### src/rtl/tft_spi_rx_if.sv
// Bundle between the SPI receive FIFO and its two neighbours: the serial link
// on the way in, and the command/pixel decoder popping bytes on the way out.
interface tft_spi_rx_if;
    logic       spi_clk;
    logic       spi_cs;
    logic       spi_mosi;
    logic       spi_dc;
    // Pop handshake: rd_data/rd_dc are valid whenever empty=0; an entry is
    // consumed on the clk edge that sees rd_en=1 with empty=0, else rd_en is ignored.
    logic       rd_en;
    logic       clr_err;
    logic [7:0] rd_data;
    logic       rd_dc;
    logic       empty;
    logic       full;
    logic       overflow;
    logic       frame_err;

    modport master (
        output spi_clk, spi_cs, spi_mosi, spi_dc, rd_en, clr_err,
        input  rd_data, rd_dc, empty, full, overflow, frame_err
    );

    modport slave (
        input  spi_clk, spi_cs, spi_mosi, spi_dc, rd_en, clr_err,
        output rd_data, rd_dc, empty, full, overflow, frame_err
    );
endinterface

### src/rtl/tft_spi_rx.sv
// Oversampling receiver for the write-only TFT SPI link: synchronise, shift in
// MSB-first bytes, and queue {dc, byte} in a first-word-fall-through FIFO.
module tft_spi_rx #(
    parameter int FIFO_DEPTH  = 4,
    parameter int SYNC_STAGES = 2
) (
    input logic          clk,
    input logic          rst,
    tft_spi_rx_if.slave  bus
);
    localparam int AW = $clog2(FIFO_DEPTH);

    logic [SYNC_STAGES-1:0] sclk_sync_q;
    logic [SYNC_STAGES-1:0] cs_sync_q;
    logic [SYNC_STAGES-1:0] mosi_sync_q;
    logic [SYNC_STAGES-1:0] dc_sync_q;
    logic                   sclk_prev_q;
    logic                   cs_prev_q;

    logic [2:0]  bit_cnt_q, bit_cnt_d;
    logic [7:0]  shift_q, shift_d;
    logic [8:0]  mem_q [FIFO_DEPTH];
    logic [AW:0] wr_ptr_q, wr_ptr_d;
    logic [AW:0] rd_ptr_q, rd_ptr_d;
    logic        overflow_q, overflow_d;
    logic        frame_err_q, frame_err_d;

    logic sclk_s, cs_s, mosi_s, dc_s;
    logic sclk_rise, cs_rise, byte_done;
    logic empty, full, pop, push, drop;

    assign sclk_s = sclk_sync_q[SYNC_STAGES-1];
    assign cs_s   = cs_sync_q[SYNC_STAGES-1];
    assign mosi_s = mosi_sync_q[SYNC_STAGES-1];
    assign dc_s   = dc_sync_q[SYNC_STAGES-1];

    assign sclk_rise = sclk_s & ~sclk_prev_q;
    assign cs_rise   = cs_s & ~cs_prev_q;
    assign byte_done = sclk_rise & ~cs_s & (bit_cnt_q == 3'd7);

    // Extra pointer MSB separates full (MSBs differ) from empty (pointers equal).
    assign empty = (wr_ptr_q == rd_ptr_q);
    assign full  = (wr_ptr_q[AW] != rd_ptr_q[AW]) &&
                   (wr_ptr_q[AW-1:0] == rd_ptr_q[AW-1:0]);
    assign pop   = bus.rd_en & ~empty;
    assign push  = byte_done & (~full | pop);
    assign drop  = byte_done & full & ~pop;

    always_comb begin
        bit_cnt_d   = bit_cnt_q;
        shift_d     = shift_q;
        wr_ptr_d    = wr_ptr_q;
        rd_ptr_d    = rd_ptr_q;
        overflow_d  = (overflow_q & ~bus.clr_err) | drop;
        frame_err_d = (frame_err_q & ~bus.clr_err) | (cs_rise & (bit_cnt_q != 3'd0));
        if (cs_s) begin
            bit_cnt_d = 3'd0;
        end else if (sclk_rise) begin
            shift_d   = {shift_q[6:0], mosi_s};
            bit_cnt_d = bit_cnt_q + 3'd1;
        end
        if (push) wr_ptr_d = wr_ptr_q + {{AW{1'b0}}, 1'b1};
        if (pop)  rd_ptr_d = rd_ptr_q + {{AW{1'b0}}, 1'b1};
    end

    always_ff @(posedge clk) begin
        if (!rst) begin
            sclk_sync_q <= '0;
            cs_sync_q   <= '1;
            mosi_sync_q <= '0;
            dc_sync_q   <= '0;
            sclk_prev_q <= 1'b0;
            cs_prev_q   <= 1'b1;
            bit_cnt_q   <= 3'd0;
            shift_q     <= 8'h00;
            wr_ptr_q    <= '0;
            rd_ptr_q    <= '0;
            overflow_q  <= 1'b0;
            frame_err_q <= 1'b0;
            for (int i = 0; i < FIFO_DEPTH; i++) mem_q[i] <= 9'h000;
        end else begin
            sclk_sync_q <= {sclk_sync_q[SYNC_STAGES-2:0], bus.spi_clk};
            cs_sync_q   <= {cs_sync_q[SYNC_STAGES-2:0], bus.spi_cs};
            mosi_sync_q <= {mosi_sync_q[SYNC_STAGES-2:0], bus.spi_mosi};
            dc_sync_q   <= {dc_sync_q[SYNC_STAGES-2:0], bus.spi_dc};
            sclk_prev_q <= sclk_s;
            cs_prev_q   <= cs_s;
            bit_cnt_q   <= bit_cnt_d;
            shift_q     <= shift_d;
            wr_ptr_q    <= wr_ptr_d;
            rd_ptr_q    <= rd_ptr_d;
            overflow_q  <= overflow_d;
            frame_err_q <= frame_err_d;
            // The 8th bit goes straight from the synchroniser into the FIFO word.
            if (push) mem_q[wr_ptr_q[AW-1:0]] <= {dc_s, shift_q[6:0], mosi_s};
        end
    end

    assign bus.rd_data   = mem_q[rd_ptr_q[AW-1:0]][7:0];
    assign bus.rd_dc     = mem_q[rd_ptr_q[AW-1:0]][8];
    assign bus.empty     = empty;
    assign bus.full      = full;
    assign bus.overflow  = overflow_q;
    assign bus.frame_err = frame_err_q;
endmodule

### src/flat_wrapper.sv
// flat-port wrapper written by rule: the top's interface ports become plain ports
module tft_spi_rx_flat 
#(
    parameter int FIFO_DEPTH  = 4,
    parameter int SYNC_STAGES = 2
)
  (clk, rst, bus_spi_clk, bus_spi_cs, bus_spi_mosi, bus_spi_dc, bus_rd_en, bus_clr_err, bus_rd_data, bus_rd_dc, bus_empty, bus_full, bus_overflow, bus_frame_err);
  tft_spi_rx_if bus_i ();
  input logic clk;
  input logic rst;
  input wire logic [$bits(bus_i.spi_clk)-1:0] bus_spi_clk;
  input wire logic [$bits(bus_i.spi_cs)-1:0] bus_spi_cs;
  input wire logic [$bits(bus_i.spi_mosi)-1:0] bus_spi_mosi;
  input wire logic [$bits(bus_i.spi_dc)-1:0] bus_spi_dc;
  input wire logic [$bits(bus_i.rd_en)-1:0] bus_rd_en;
  input wire logic [$bits(bus_i.clr_err)-1:0] bus_clr_err;
  output wire logic [$bits(bus_i.rd_data)-1:0] bus_rd_data;
  output wire logic [$bits(bus_i.rd_dc)-1:0] bus_rd_dc;
  output wire logic [$bits(bus_i.empty)-1:0] bus_empty;
  output wire logic [$bits(bus_i.full)-1:0] bus_full;
  output wire logic [$bits(bus_i.overflow)-1:0] bus_overflow;
  output wire logic [$bits(bus_i.frame_err)-1:0] bus_frame_err;
  assign bus_i.spi_clk = bus_spi_clk;
  assign bus_i.spi_cs = bus_spi_cs;
  assign bus_i.spi_mosi = bus_spi_mosi;
  assign bus_i.spi_dc = bus_spi_dc;
  assign bus_i.rd_en = bus_rd_en;
  assign bus_i.clr_err = bus_clr_err;
  assign bus_rd_data = bus_i.rd_data;
  assign bus_rd_dc = bus_i.rd_dc;
  assign bus_empty = bus_i.empty;
  assign bus_full = bus_i.full;
  assign bus_overflow = bus_i.overflow;
  assign bus_frame_err = bus_i.frame_err;
  tft_spi_rx #(.FIFO_DEPTH(FIFO_DEPTH), .SYNC_STAGES(SYNC_STAGES)) u_core (.clk(clk), .rst(rst), .bus(bus_i));
endmodule
### config.mk
export PLATFORM = asap7
export DESIGN_NAME = tft_spi_rx_flat
export DESIGN_NICKNAME = d
export VERILOG_FILES = /design/src/rtl/tft_spi_rx_if.sv /design/src/rtl/tft_spi_rx.sv /design/src/flat_wrapper.sv
export SDC_FILE = /design/constraint.sdc
export NUM_CORES = 1
export LEC_CHECK = 0
export CAP_MARGIN = 20
export CORE_MARGIN = 1
export CORE_UTILIZATION = 60
export CORNER = WC
export CTS_CLUSTER_SIZE = 10
export DETAILED_ROUTE_END_ITERATION = 10
export DONT_BUFFER_PORTS = 1
export GPL_ROUTABILITY_DRIVEN = 0
export GPL_TIMING_DRIVEN = 0
export PLACE_DENSITY = 0.78
export SLEW_MARGIN = 5
export SYNTH_ARGS = -nofsm -noshare
export SYNTH_HDL_FRONTEND = slang
export SYNTH_SLANG_ARGS = --single-unit
### constraint.sdc
# times in ps, capacitances in fF
create_clock -name clk -period 490 [get_ports clk]
set_input_delay 98 -clock clk [delete_from_list [all_inputs] [get_ports clk]]
set_output_delay 98 -clock clk [all_outputs]
set_load 3 [all_outputs]
Yosys cells after proc, flatten, opt, wreduce, memory -nomap -nowiden --
Memories as Yosys holds them, arrays and structs flattened. A register that Yosys moved wholly into a read port is not among the register bits. Index checks and enable logic that the tools add are counted.
Operators by class: $add $sub $neg 3, equality and inequality tests 4, muxes and demuxes 9, bitwise operators 22, reduce and logical (&&, ||, !) cells 5
Operators with widths (count):
- AND 1 bit | 11
- adder 3 x 1 -> 3 bit (second input constant) | 3
- 2-to-1 mux 9 bit | 1
- OR reduction 9 bit | 1
- NOT 1 bit | 8
- 2-to-1 mux 2 bit | 3
- 2-to-1 mux 1 bit | 5
- == test 3 bit | 1
- == test 3 bit (second input constant) | 1
- bitwise OR 1 bit | 3
- nonzero test 3 bit | 1
- == test 2 bit | 1
- AND reduction 2 bit | 1
- OR reduction 2 bit | 1
- logical AND 1 bit | 1
- inequality test 1 bit | 1
Storage, ports and cells: bits in registers 28, memory bits (writable) 36, input bits 8, output and inout port bits 13, word-level logic and storage cells 56, memories 1
Memory list:
- u_core.mem_q | words 4, width 9, read ports 1, clocked after memory_dff 1, write ports 4, line tft_spi_rx.sv:22 | logic [8:0] mem_q [FIFO_DEPTH];

Logic depth before layout (Yosys ltp) --
Gate-level depths: netlist (run 1).
depth in word-level cells 10, mapped depth 7, gate-level depth less buffers 4

Least setup slack after synthesis (run 1) --
No wires, ideal clock.
path type reg-to-output, from reg with a tool-made name, to out bus_rd_data[5], data arrival time 303.7 ps, required time 392.0 ps, slack 88.3 ps, stages on the path, launching flop included 6, path buffers 2, path through DFFHQNx1 -> BUFx2 -> BUFx2 -> NAND2x1 -> OA211x2 -> AO21x1
RTL lines:
- end: declaration | line flat_wrapper.sv:17 | output wire logic [$bits(bus_i.rd_data)-1:0] bus_rd_data;

==> results_dict.tcl, run 1 <==
set metrics [dict create \
    outcome "finished clean" \
    critPathLaunchType "flop" \
    cp_slowest_stage_delay_ps 90 \
    rrSetupSlack_ps 77 \
    grt_overflow 0 \
    synth_top_cell_by_area "DFFHQNx1" \
    critPathMaxFanout 10 \
    cts_tree "built" \
    tightest_slew_ps 110.9 \
    final_max_slew_viol_count 0 \
    finalHoldViolCount 0 \
    final_util 0.6774 \
    switching_share 0.2159 \
    worst_ep_arrival_time_ps 374 \
    grtUsageTotal 0.09085 \
    async_reset_ff_frac 0 \
    setup_viol_count_final 0 \
    grt_start_max_net_pins 11 \
    synth.distinct_cells 27 \
    synth_ff_type "DFFHQNx1" \
    synth_common_cells "DFFHQNx1, INVx1, NOR2x1" \
    cp_top_family "compound AO/OA/AOI/OAI gates" \
    postRouteWirelength_um 891 \
    syn-cell-area_um2 47.40 \
    clkPwrFrac 0.385 \
    wl_per_cell_um 1.916 \
    cts_buffers 9 \
    hold_path.startpoint "bus_spi_cs" \
    synth_most_common_cell "DFFHQNx1" \
    synth-seq-cells 66 \
    grt_pass1_vias 2951 \
    fp.coreArea_um2 76.52 \
    cp_slowest_cell "DFFHQNx1" \
    path_class "flop to output pin" \
    p_sw_w 0.00004683 \
    maxClockFrequency_ghz 2.120 \
    power_frac_seq 0.582 \
    end_kind "output pin" \
    avgSynthCellArea_um2 0.1257 \
    finalPower_w 0.0002169 \
    p_int_w 0.0001693 \
    initial_core_util 0.6195 \
    io_pins 21 \
    area_growth_pct 9.350 \
    synth_top_area_share 0.4060 \
    antenna_cells 0 \
    crit_path_cell_trace "BUFx6f -> BUFx3 -> OA211x2 -> AO21x1" \
    die_area_um2 118.5 \
    hold_class "input pin to flop" \
    rows 32 \
    postPlaceCellArea_um2 49.27 \
    design_area_um2 51.83 \
    comb_power_share 0.033 \
    synth_cells 377 \
    relSlewSlack 0.6534 \
    io_buffers 0 \
    yosys_warnings 1 \
    drt_first_pass_iters 4 \
    path_clk_slew_ps 47 \
    tns_ps 0 \
    die_h_um 10.89 \
    grt_pass1_wl_um 1371 \
    worst_ep_required_time_ps 392 \
    drv_cap 0 \
    detail-route-antenna-nets 0 \
    p_leak_nw 744.2 \
    ctsHtreeMaxLevel 3 \
    p_per_area_nw_per_um2 4184 \
    vias 3319 \
    ys_top_cells_by_area "DFFHQNx1, AND4x1, NOR2x1" \
    path_buf_inv 2 \
    viasPerCell 7.138 \
    clock_sinks 66 \
    fillers 432 \
    die_w_um 10.89 \
    syn_nets 385 \
    synth_seq_area_share 0.4060 \
    irDropWorstVdd_v 0.001290 \
    period_share 0.9625 \
    layout-drive-gt1-share 0.3741 \
    drt-initial-drc-count 114 \
    clk_latency_ps 95 \
    period_needed_ps 471.6 \
    nNetsFinal 404 \
    clockBufferDepth 2 \
    cts_root_buffer "BUFx2" \
    timing.rr.start "u_core.bit_cnt_q[0]" \
    holdWs_ps 9.044 \
    hpwl_um 617.5 \
    route.detailed.drc 0 \
    finClkSkew_ps 8.718 \
]
cell usage in the layout, fill, tap and decap left out, types with 3 or more instances in the layout:
master / instances
AND3x1: 8
AO21x2: 30
INVx1: 38
BUFx2: 44
XOR2x2: 3
AND5x1: 11
OR3x1: 6
NAND2x1: 19
AO21x1: 28
BUFx3: 7
AND2x2: 27
DFFHQNx1: 66
OR5x1: 3
NOR2x1: 33
OA211x2: 17
XNOR2x2: 5
AND4x1: 31
BUFx10: 3
BUFx6f: 6
state kept, by name, indices dropped and copies added, names as in the netlist, named ones only:
name                  count
u_core.mem_q             36
u_core.shift_q            7
u_core.bit_cnt_q          3
u_core.rd_ptr_q           3
u_core.wr_ptr_q           3
u_core.cs_sync_q          2
u_core.dc_sync_q          2
u_core.mosi_sync_q        2
u_core.sclk_sync_q        2
u_core.bus.frame_err      1
u_core.bus.overflow       1
u_core.cs_prev_q          1
u_core.sclk_prev_q        1
worst reg2reg max path, stage by stage, from the launching register on:
cell and delay, ps:
DFFHQNx1 89, BUFx6f 37, OR3x1 45, OR4x1 80, OR5x1 83, BUFx6f 36
AO21x2 40
per-stage QoR:
stage               setup slack [ps]  cells
floorplan                      88.25    377
global placement               63.93    441
detailed placement             62.36    441
CTS                           0.5272    458
global route                 -0.6578    465
finish                         18.37    465
power groups by stage:
| stage | Sequential, W | Combinational (W) | Clock, W |
|---|---|---|---|
| after floorplan | 0.000132 | 0.00000555 | 0 |
| after global placement | 0.000132 | 0.00000657 | 0 |
| after detailed placement | 0.000132 | 0.00000665 | 0 |
| after CTS | 0.000126 | 0.00000677 | 0.0000840 |
| after global routing | 0.000126 | 0.00000734 | 0.0000879 |
| final | 0.000126 | 0.00000705 | 0.0000836 |
worst paths after layout:
path                         end  cells after the start
min reg2reg  u_core.cs_sync_q[1]                      1
max               bus_rd_data[0]                      4
min          u_core.cs_sync_q[0]                      1
max reg2reg   u_core.mem_q[1][5]                      6
layout make-up:
class / instances / area [µm²] / area share
Clock buffer: 16 / 1.604 / 0.03094
Timing Repair Buffer: 8 / 0.5832 / 0.01125
Multi-Input combinational cell: 233 / 23.24 / 0.4484
Tap cell: 64 / 1.866 / 0.03601
Sequential cell: 66 / 19.25 / 0.3713
Buffer: 38 / 3.499 / 0.06751
Inverter: 40 / 1.793 / 0.03460
cells by family after synthesis:
kind of cell           synth area share
AND/OR/NAND/NOR                  0.2907
AO/OA/AOI/OAI                    0.1716
buffers and inverters            0.1046
flip-flops                       0.4060
XOR/XNOR                        0.02707
layer usage:
layer / routed length [µm] / vias up / share of wire / global-route usage
M7: 0 / - / 0 / 0
M2: 348 / 1734 / 0.39 / 0.2056
M6: 3 / 0 / 0.0034 / 0
M4: 89 / 35 / 0.10 / 0.02374
M1: - / 1324 / - / -
M3: 423 / 222 / 0.47 / 0.1803
M5: 27 / 4 / 0.030 / 0.03299
what timing repair did:
action                     in CTS  in global routing
hold buffers                    1                  2
gates cloned                    0                  0
setup buffers                   0                  5
gates resized for setup         7                  8
hold endpoints to repair        1                  2
setup endpoints to repair       9                  9
(Power assumes the default switching activity.)
==> run 2: changes to the inputs <==
clock period = 460 ps   (was 490 ps; I/O delays follow)
==> results_dict.tcl, run 2 (synthesis results as in run 1) <==
set metrics [dict create \
    outcome "complete, but fails checks" \
    violations "negative setup slack" \
    antenna_cells 0 \
    setup_viol_count_final 1 \
    largest_reg_flops 36 \
    power_frac_seq 0.583 \
    end_kind "output pin" \
    largest_registers "u_core.mem_q: 36 flops, u_core.shift_q: 7 flops" \
    grt_pass1_vias 2969 \
    nNetsFinal 406 \
    critPathMaxFanout 9 \
    initial_core_util 0.6195 \
    ctsHtreeMaxLevel 3 \
    fillers 437 \
    clk_latency_ps 94 \
    detail-route-antenna-nets 0 \
    clock_sinks 66 \
    fin_ws_ps -0.8590 \
    final_cell_mix "DFFHQNx1, BUFx2, INVx1, AO21x2, NOR2x1" \
    io_pins 21 \
    m4_wirelength_um 90 \
    switching_share 0.2147 \
    drt_first_pass_iters 4 \
    dr_wl_m3_um 423 \
    die_w_um 10.89 \
    cts_buffers 9 \
    path_class "flop to output pin" \
    grt_overflow 0 \
    die_h_um 10.89 \
    postPlaceCellArea_um2 49.27 \
    layout-drive-gt1-share 0.3921 \
    die_area_um2 118.5 \
    io_buffers 0 \
    p_per_area_nw_per_um2 4420 \
    layout_commonest_cell "DFFHQNx1" \
    postRouteWirelength_um 892 \
    irDropWorstVdd_v 0.001369 \
    finalPower_w 0.0002307 \
    viasPerCell 7.071 \
    tns_ps -0.8590 \
    grtUsageTotal 0.09144 \
    rows 32 \
    worst_ep_required_time_ps 368 \
    tightest_slew_ps 110.6 \
    holdWs_ps 19.72 \
    drv_cap 0 \
    vias 3302 \
    wl_m2_um 349 \
    grt_pass1_wl_um 1381 \
    multi_input_area_um2 23.33 \
    fp.coreArea_um2 76.52 \
    rsz0062_at_grt "true" \
    drt-initial-drc-count 100 \
    regMostFlops "u_core.mem_q" \
    worst_ep_arrival_time_ps 369 \
    route.detailed.drc 0 \
    final_max_slew_viol_count 0 \
    critPathLaunchType "flop" \
    design_area_um2 52.20 \
    wl_per_cell_um 1.910 \
    clockBufferDepth 2 \
    p_int_w 0.0001804 \
    area_growth_pct 10.12 \
    period_needed_ps 460.9 \
    period_share 1.002 \
    comb_power_share 0.033 \
    grt_start_max_net_pins 11 \
    clkPwrFrac 0.384 \
    cts_root_buffer "BUFx2" \
    hpwl_um 617.5 \
    cts_tree "built" \
    finalHoldViolCount 0 \
    regArea_um2 19.25 \
    relSlewSlack 0.6543 \
    path_clk_slew_ps 48 \
    finClkSkew_ps 8.308 \
    dp_slack_ps 38.36 \
    hold_class "input pin to flop" \
    p_sw_w 0.00004954 \
    maxClockFrequency_ghz 2.170 \
    p_leak_nw 757.1 \
]
-- run 2: worst max-delay path: stages (launching register included) --
cell,delay [ps]
DFFHQNx1,89
BUFx6f,39
BUFx3,33
NAND2x1,12
OA211x2,53
AO21x2,48
-- run 2: final timing paths --
| check | start | to | slack, ps | cells after the start |
|---|---|---|---|---|
| worst max-delay path | flop | bus_rd_data[1] | -0.9 | 5 |
| worst min-delay path | bus_spi_clk | u_core.sclk_sync_q[0] | 20 | 2 |
| worst max register to register | u_core.wr_ptr_q[0] | u_core.mem_q[0][0] | 47 | 7 |
| worst min register to register | u_core.cs_sync_q[0] | u_core.cs_sync_q[1] | 60 | 1 |
-- run 2: power groups by stage --
stage / Combinational [W] / Sequential, W / Clock (W)
3_3_place_gp: 0.00000697 / 0.000140 / 0
2_1_floorplan: 0.00000588 / 0.000140 / 0
5_1_grt: 0.00000792 / 0.000134 / 0.0000937
6_report: 0.00000759 / 0.000134 / 0.0000887
4_1_cts: 0.00000742 / 0.000134 / 0.0000894
3_5_place_dp: 0.00000705 / 0.000140 / 0
-- run 2: repair_timing --
action | 4_1_cts | 5_1_grt
pin swaps | 0 | 0
endpoints found under the setup margin | 9 | 10
gates resized for setup | 24 | 1
endpoints found under the hold margin | 3 | 1
gates cloned | 1 | 0
setup buffers | 1 | 4
hold buffers | 3 | 1
-- run 2: metrics by stage --
stage          utilization  instances
2_1_floorplan            -        377
3_3_place_gp        0.6439        441
3_5_place_dp        0.6439        441
4_1_cts             0.6772        462
5_1_grt             0.6822        467
6_report            0.6822        467
-- run 2: area by class of cell --
type                       instances  share of cell area
multi-input combinational        233              0.4469
timing repair buffer              10             0.01508
tap                               64             0.03575
inverter                          40             0.03436
buffer                            38             0.06844
clock buffer                      16             0.03073
sequential                        66              0.3687
-- run 2: routing by layer --
metal  share of wire  global-route usage  vias up
M1                 -                   -     1328
M2              0.39              0.2037     1728
M3              0.47              0.1844      212
M4              0.10             0.02541       34
M5             0.031             0.03125        0
M6                 0                   0        0
M7                 0                   0        -
==> run 3: changes to the inputs <==
ABC_AREA = 1   (was unset)
==> results_dict.tcl, run 3 <==
set metrics [dict create \
    rsz0062_at_grt "true" \
    synth.distinct_cells 23 \
    syn_nets 404 \
    cts_buffers 9 \
    die_area_um2 119.9 \
    rrSetupSlack_ps 22 \
    worst_ep_arrival_time_ps 374 \
    synth-seq-cells 66 \
    cp_slowest_stage_delay_ps 94 \
    layout-drive-gt1-share 0.2271 \
    hold_path.startpoint "bus_clr_err" \
    p_leak_nw 743.3 \
    hpwl_um 524.1 \
    final_max_slew_viol_count 0 \
    final_cell_mix "NAND2x1, DFFHQNx1, INVx1, AO21x1, BUFx2" \
    clock_sinks 66 \
    syn-cell-area_um2 48.06 \
    worst_ep_required_time_ps 368 \
    wl_m2_um 315 \
    cp_slowest_cell "DFFHQNx1" \
    wl_per_cell_um 1.536 \
    violations "negative setup slack" \
    critPathCapture "bus_rd_data[7]" \
    synth_top_area_share 0.4005 \
    dp_slack_ps 8.588 \
    path_clk_slew_ps 48 \
    synth_compound_area_frac 0.1183 \
    grt_overflow 0 \
    synth_common_cells "NAND2x1, DFFHQNx1, INVx1" \
    io_buffers 0 \
    path_buf_inv 2 \
    comb_power_share 0.037 \
    maxClockFrequency_ghz 2.148 \
    async_reset_ff_frac 0 \
    grt_start_max_net_pins 12 \
    tightest_slew_ps 194.4 \
    cpMostUsedCell "AO21x1" \
    avgSynthCellArea_um2 0.1214 \
    regArea_um2 19.25 \
    grt_pass1_vias 2850 \
    synth_seq_area_share 0.4005 \
    initial_core_util 0.6242 \
    top_layer "M5" \
    p_int_w 0.0002019 \
    placed_cells 460 \
    fin_ws_ps -5.617 \
    clockBufferDepth 2 \
    detail-route-antenna-nets 0 \
    rows 32 \
    synth_most_common_cell "NAND2x1" \
    layout_commonest_cell "NAND2x1" \
    power_frac_seq 0.524 \
    largest_reg_flops 36 \
    relSlewSlack 0.3924 \
    crit_path_cell_trace "BUFx6f -> BUFx4f -> AO21x1 -> AO21x1 -> NAND2x1" \
    postPlaceCellArea_um2 49.92 \
    cp_num_cells 5 \
    design_area_um2 55.19 \
    postRouteWirelength_um 768 \
    antenna_cells 0 \
    dr_wl_m3_um 386 \
    hold_class "input pin to flop" \
    yosys_warnings 1 \
    yosys.area_share.simple 0.3538 \
    die_w_um 10.95 \
    ctsHtreeMaxLevel 3 \
    largest_registers "u_core.mem_q: 36 flops, u_core.shift_q: 7 flops" \
    grtUsageTotal 0.08124 \
    final_cells 500 \
    synth_cells 396 \
    drt_first_pass_iters 3 \
    synth_comb_area_leader "simple AND/OR/NAND/NOR gates" \
    finClkSkew_ps 8.945 \
    cts_root_buffer "BUFx2" \
    r2r_cells 9 \
    drv_cap 0 \
    setup_viol_count_final 9 \
    synth-adder-area-share 0 \
    period_needed_ps 465.6 \
    switching_share 0.2097 \
    area_growth_pct 14.84 \
    io_pins 21 \
    grt_pass1_wl_um 1256 \
    p_per_area_nw_per_um2 4647 \
    outcome "complete, but fails checks" \
    regMostFlops "u_core.mem_q" \
    cts_tree "built" \
    ys_top_cells_by_area "DFFHQNx1, NAND2x1, AO21x1" \
    end_kind "output pin" \
    cp_top_family "flip-flops" \
    fp.coreArea_um2 76.98 \
    synth_ff_type "DFFHQNx1" \
    viasPerCell 5.830 \
    route.detailed.drc 0 \
    synth_top_cell_by_area "DFFHQNx1" \
    rr_endpoint "u_core.mem_q[2][5]" \
    irDropWorstVdd_v 0.001806 \
    path_class "flop to output pin" \
    nNetsFinal 439 \
    fillers 406 \
    drt-initial-drc-count 51 \
    critPathMaxFanout 10 \
    m4_wirelength_um 59 \
    vias 2915 \
    synth_xor_area_frac 0.03337 \
    period_share 1.012 \
    multi_input_area_um2 24.55 \
    finalHoldViolCount 0 \
    clkPwrFrac 0.439 \
    timing.rr.start "u_core.sclk_sync_q[1]" \
    clk_latency_ps 95 \
    die_h_um 10.95 \
    critPathLaunchType "flop" \
    p_sw_w 0.00005377 \
]
[run 3: final cells by class]
type,count,area share
plain buffers,22,0.04042
clock buffers,15,0.03699
clock inverters,1,0.001321
inverters,61,0.05020
multi-input cells,247,0.4449
flip-flops and latches,66,0.3487
well taps,64,0.03382
repair buffers,24,0.04359
[run 3: cells by family after synthesis]
kind of cell    after synthesis
simple gates                178
xor+xnor                     10
buf+inv                      83
compound gates               59
flops                        66
[run 3: what timing repair did]
| action | CTS | global route |
|---|---|---|
| hold buffers | 4 | 0 |
| setup buffers | 9 | 11 |
| gates cloned | 0 | 0 |
| endpoints found under the setup margin | 11 | 46 |
| pin swaps | 7 | 9 |
| hold endpoints to repair | 4 | 0 |
| resized for setup | 19 | 6 |
[run 3: power by group through the flow]
stage | Combinational, W | Clock (W) | Sequential (W)
after floorplan | 0.00000633 | 0 | 0.000140
after global placement | 0.00000729 | 0 | 0.000140
after detailed placement | 0.00000738 | 0 | 0.000140
after CTS | 0.00000827 | 0.000113 | 0.000134
after global routing | 0.00000997 | 0.000118 | 0.000135
final | 0.00000952 | 0.000112 | 0.000134
[run 3: layer usage]
metal | global-route usage | up-vias
M1 | - | 1270
M4 | 0.03290 | 12
M3 | 0.1654 | 98
M5 | 0.01967 | 0
M6 | 0 | 0
M7 | 0 | -
M2 | 0.1767 | 1535
[run 3: worst min-delay path by stage]
stage,endpoint,slack (ps),depth (start not counted)
floorplan,u_core.cs_sync_q[1],67,1
global placement,u_core.cs_sync_q[1],68,1
detailed placement,u_core.cs_sync_q[1],70,1
CTS,u_core.bus.overflow,9,2
global route,u_core.bus.overflow,4,2
finish,u_core.bus.overflow,12,2
[run 3: stage by stage]
stage	setup TNS (ps)	hold WS (ps)	total power [W]	utilization
after global placement	0	67.88	0.0001475	0.6485
after floorplan	0	67.36	0.0001465	-
after CTS	-21.94	9.413	0.0002560	0.6981
after detailed placement	0	69.77	0.0001477	0.6485
final	-13.78	11.53	0.0002564	0.7169
after global routing	-153.0	3.637	0.0002623	0.7169
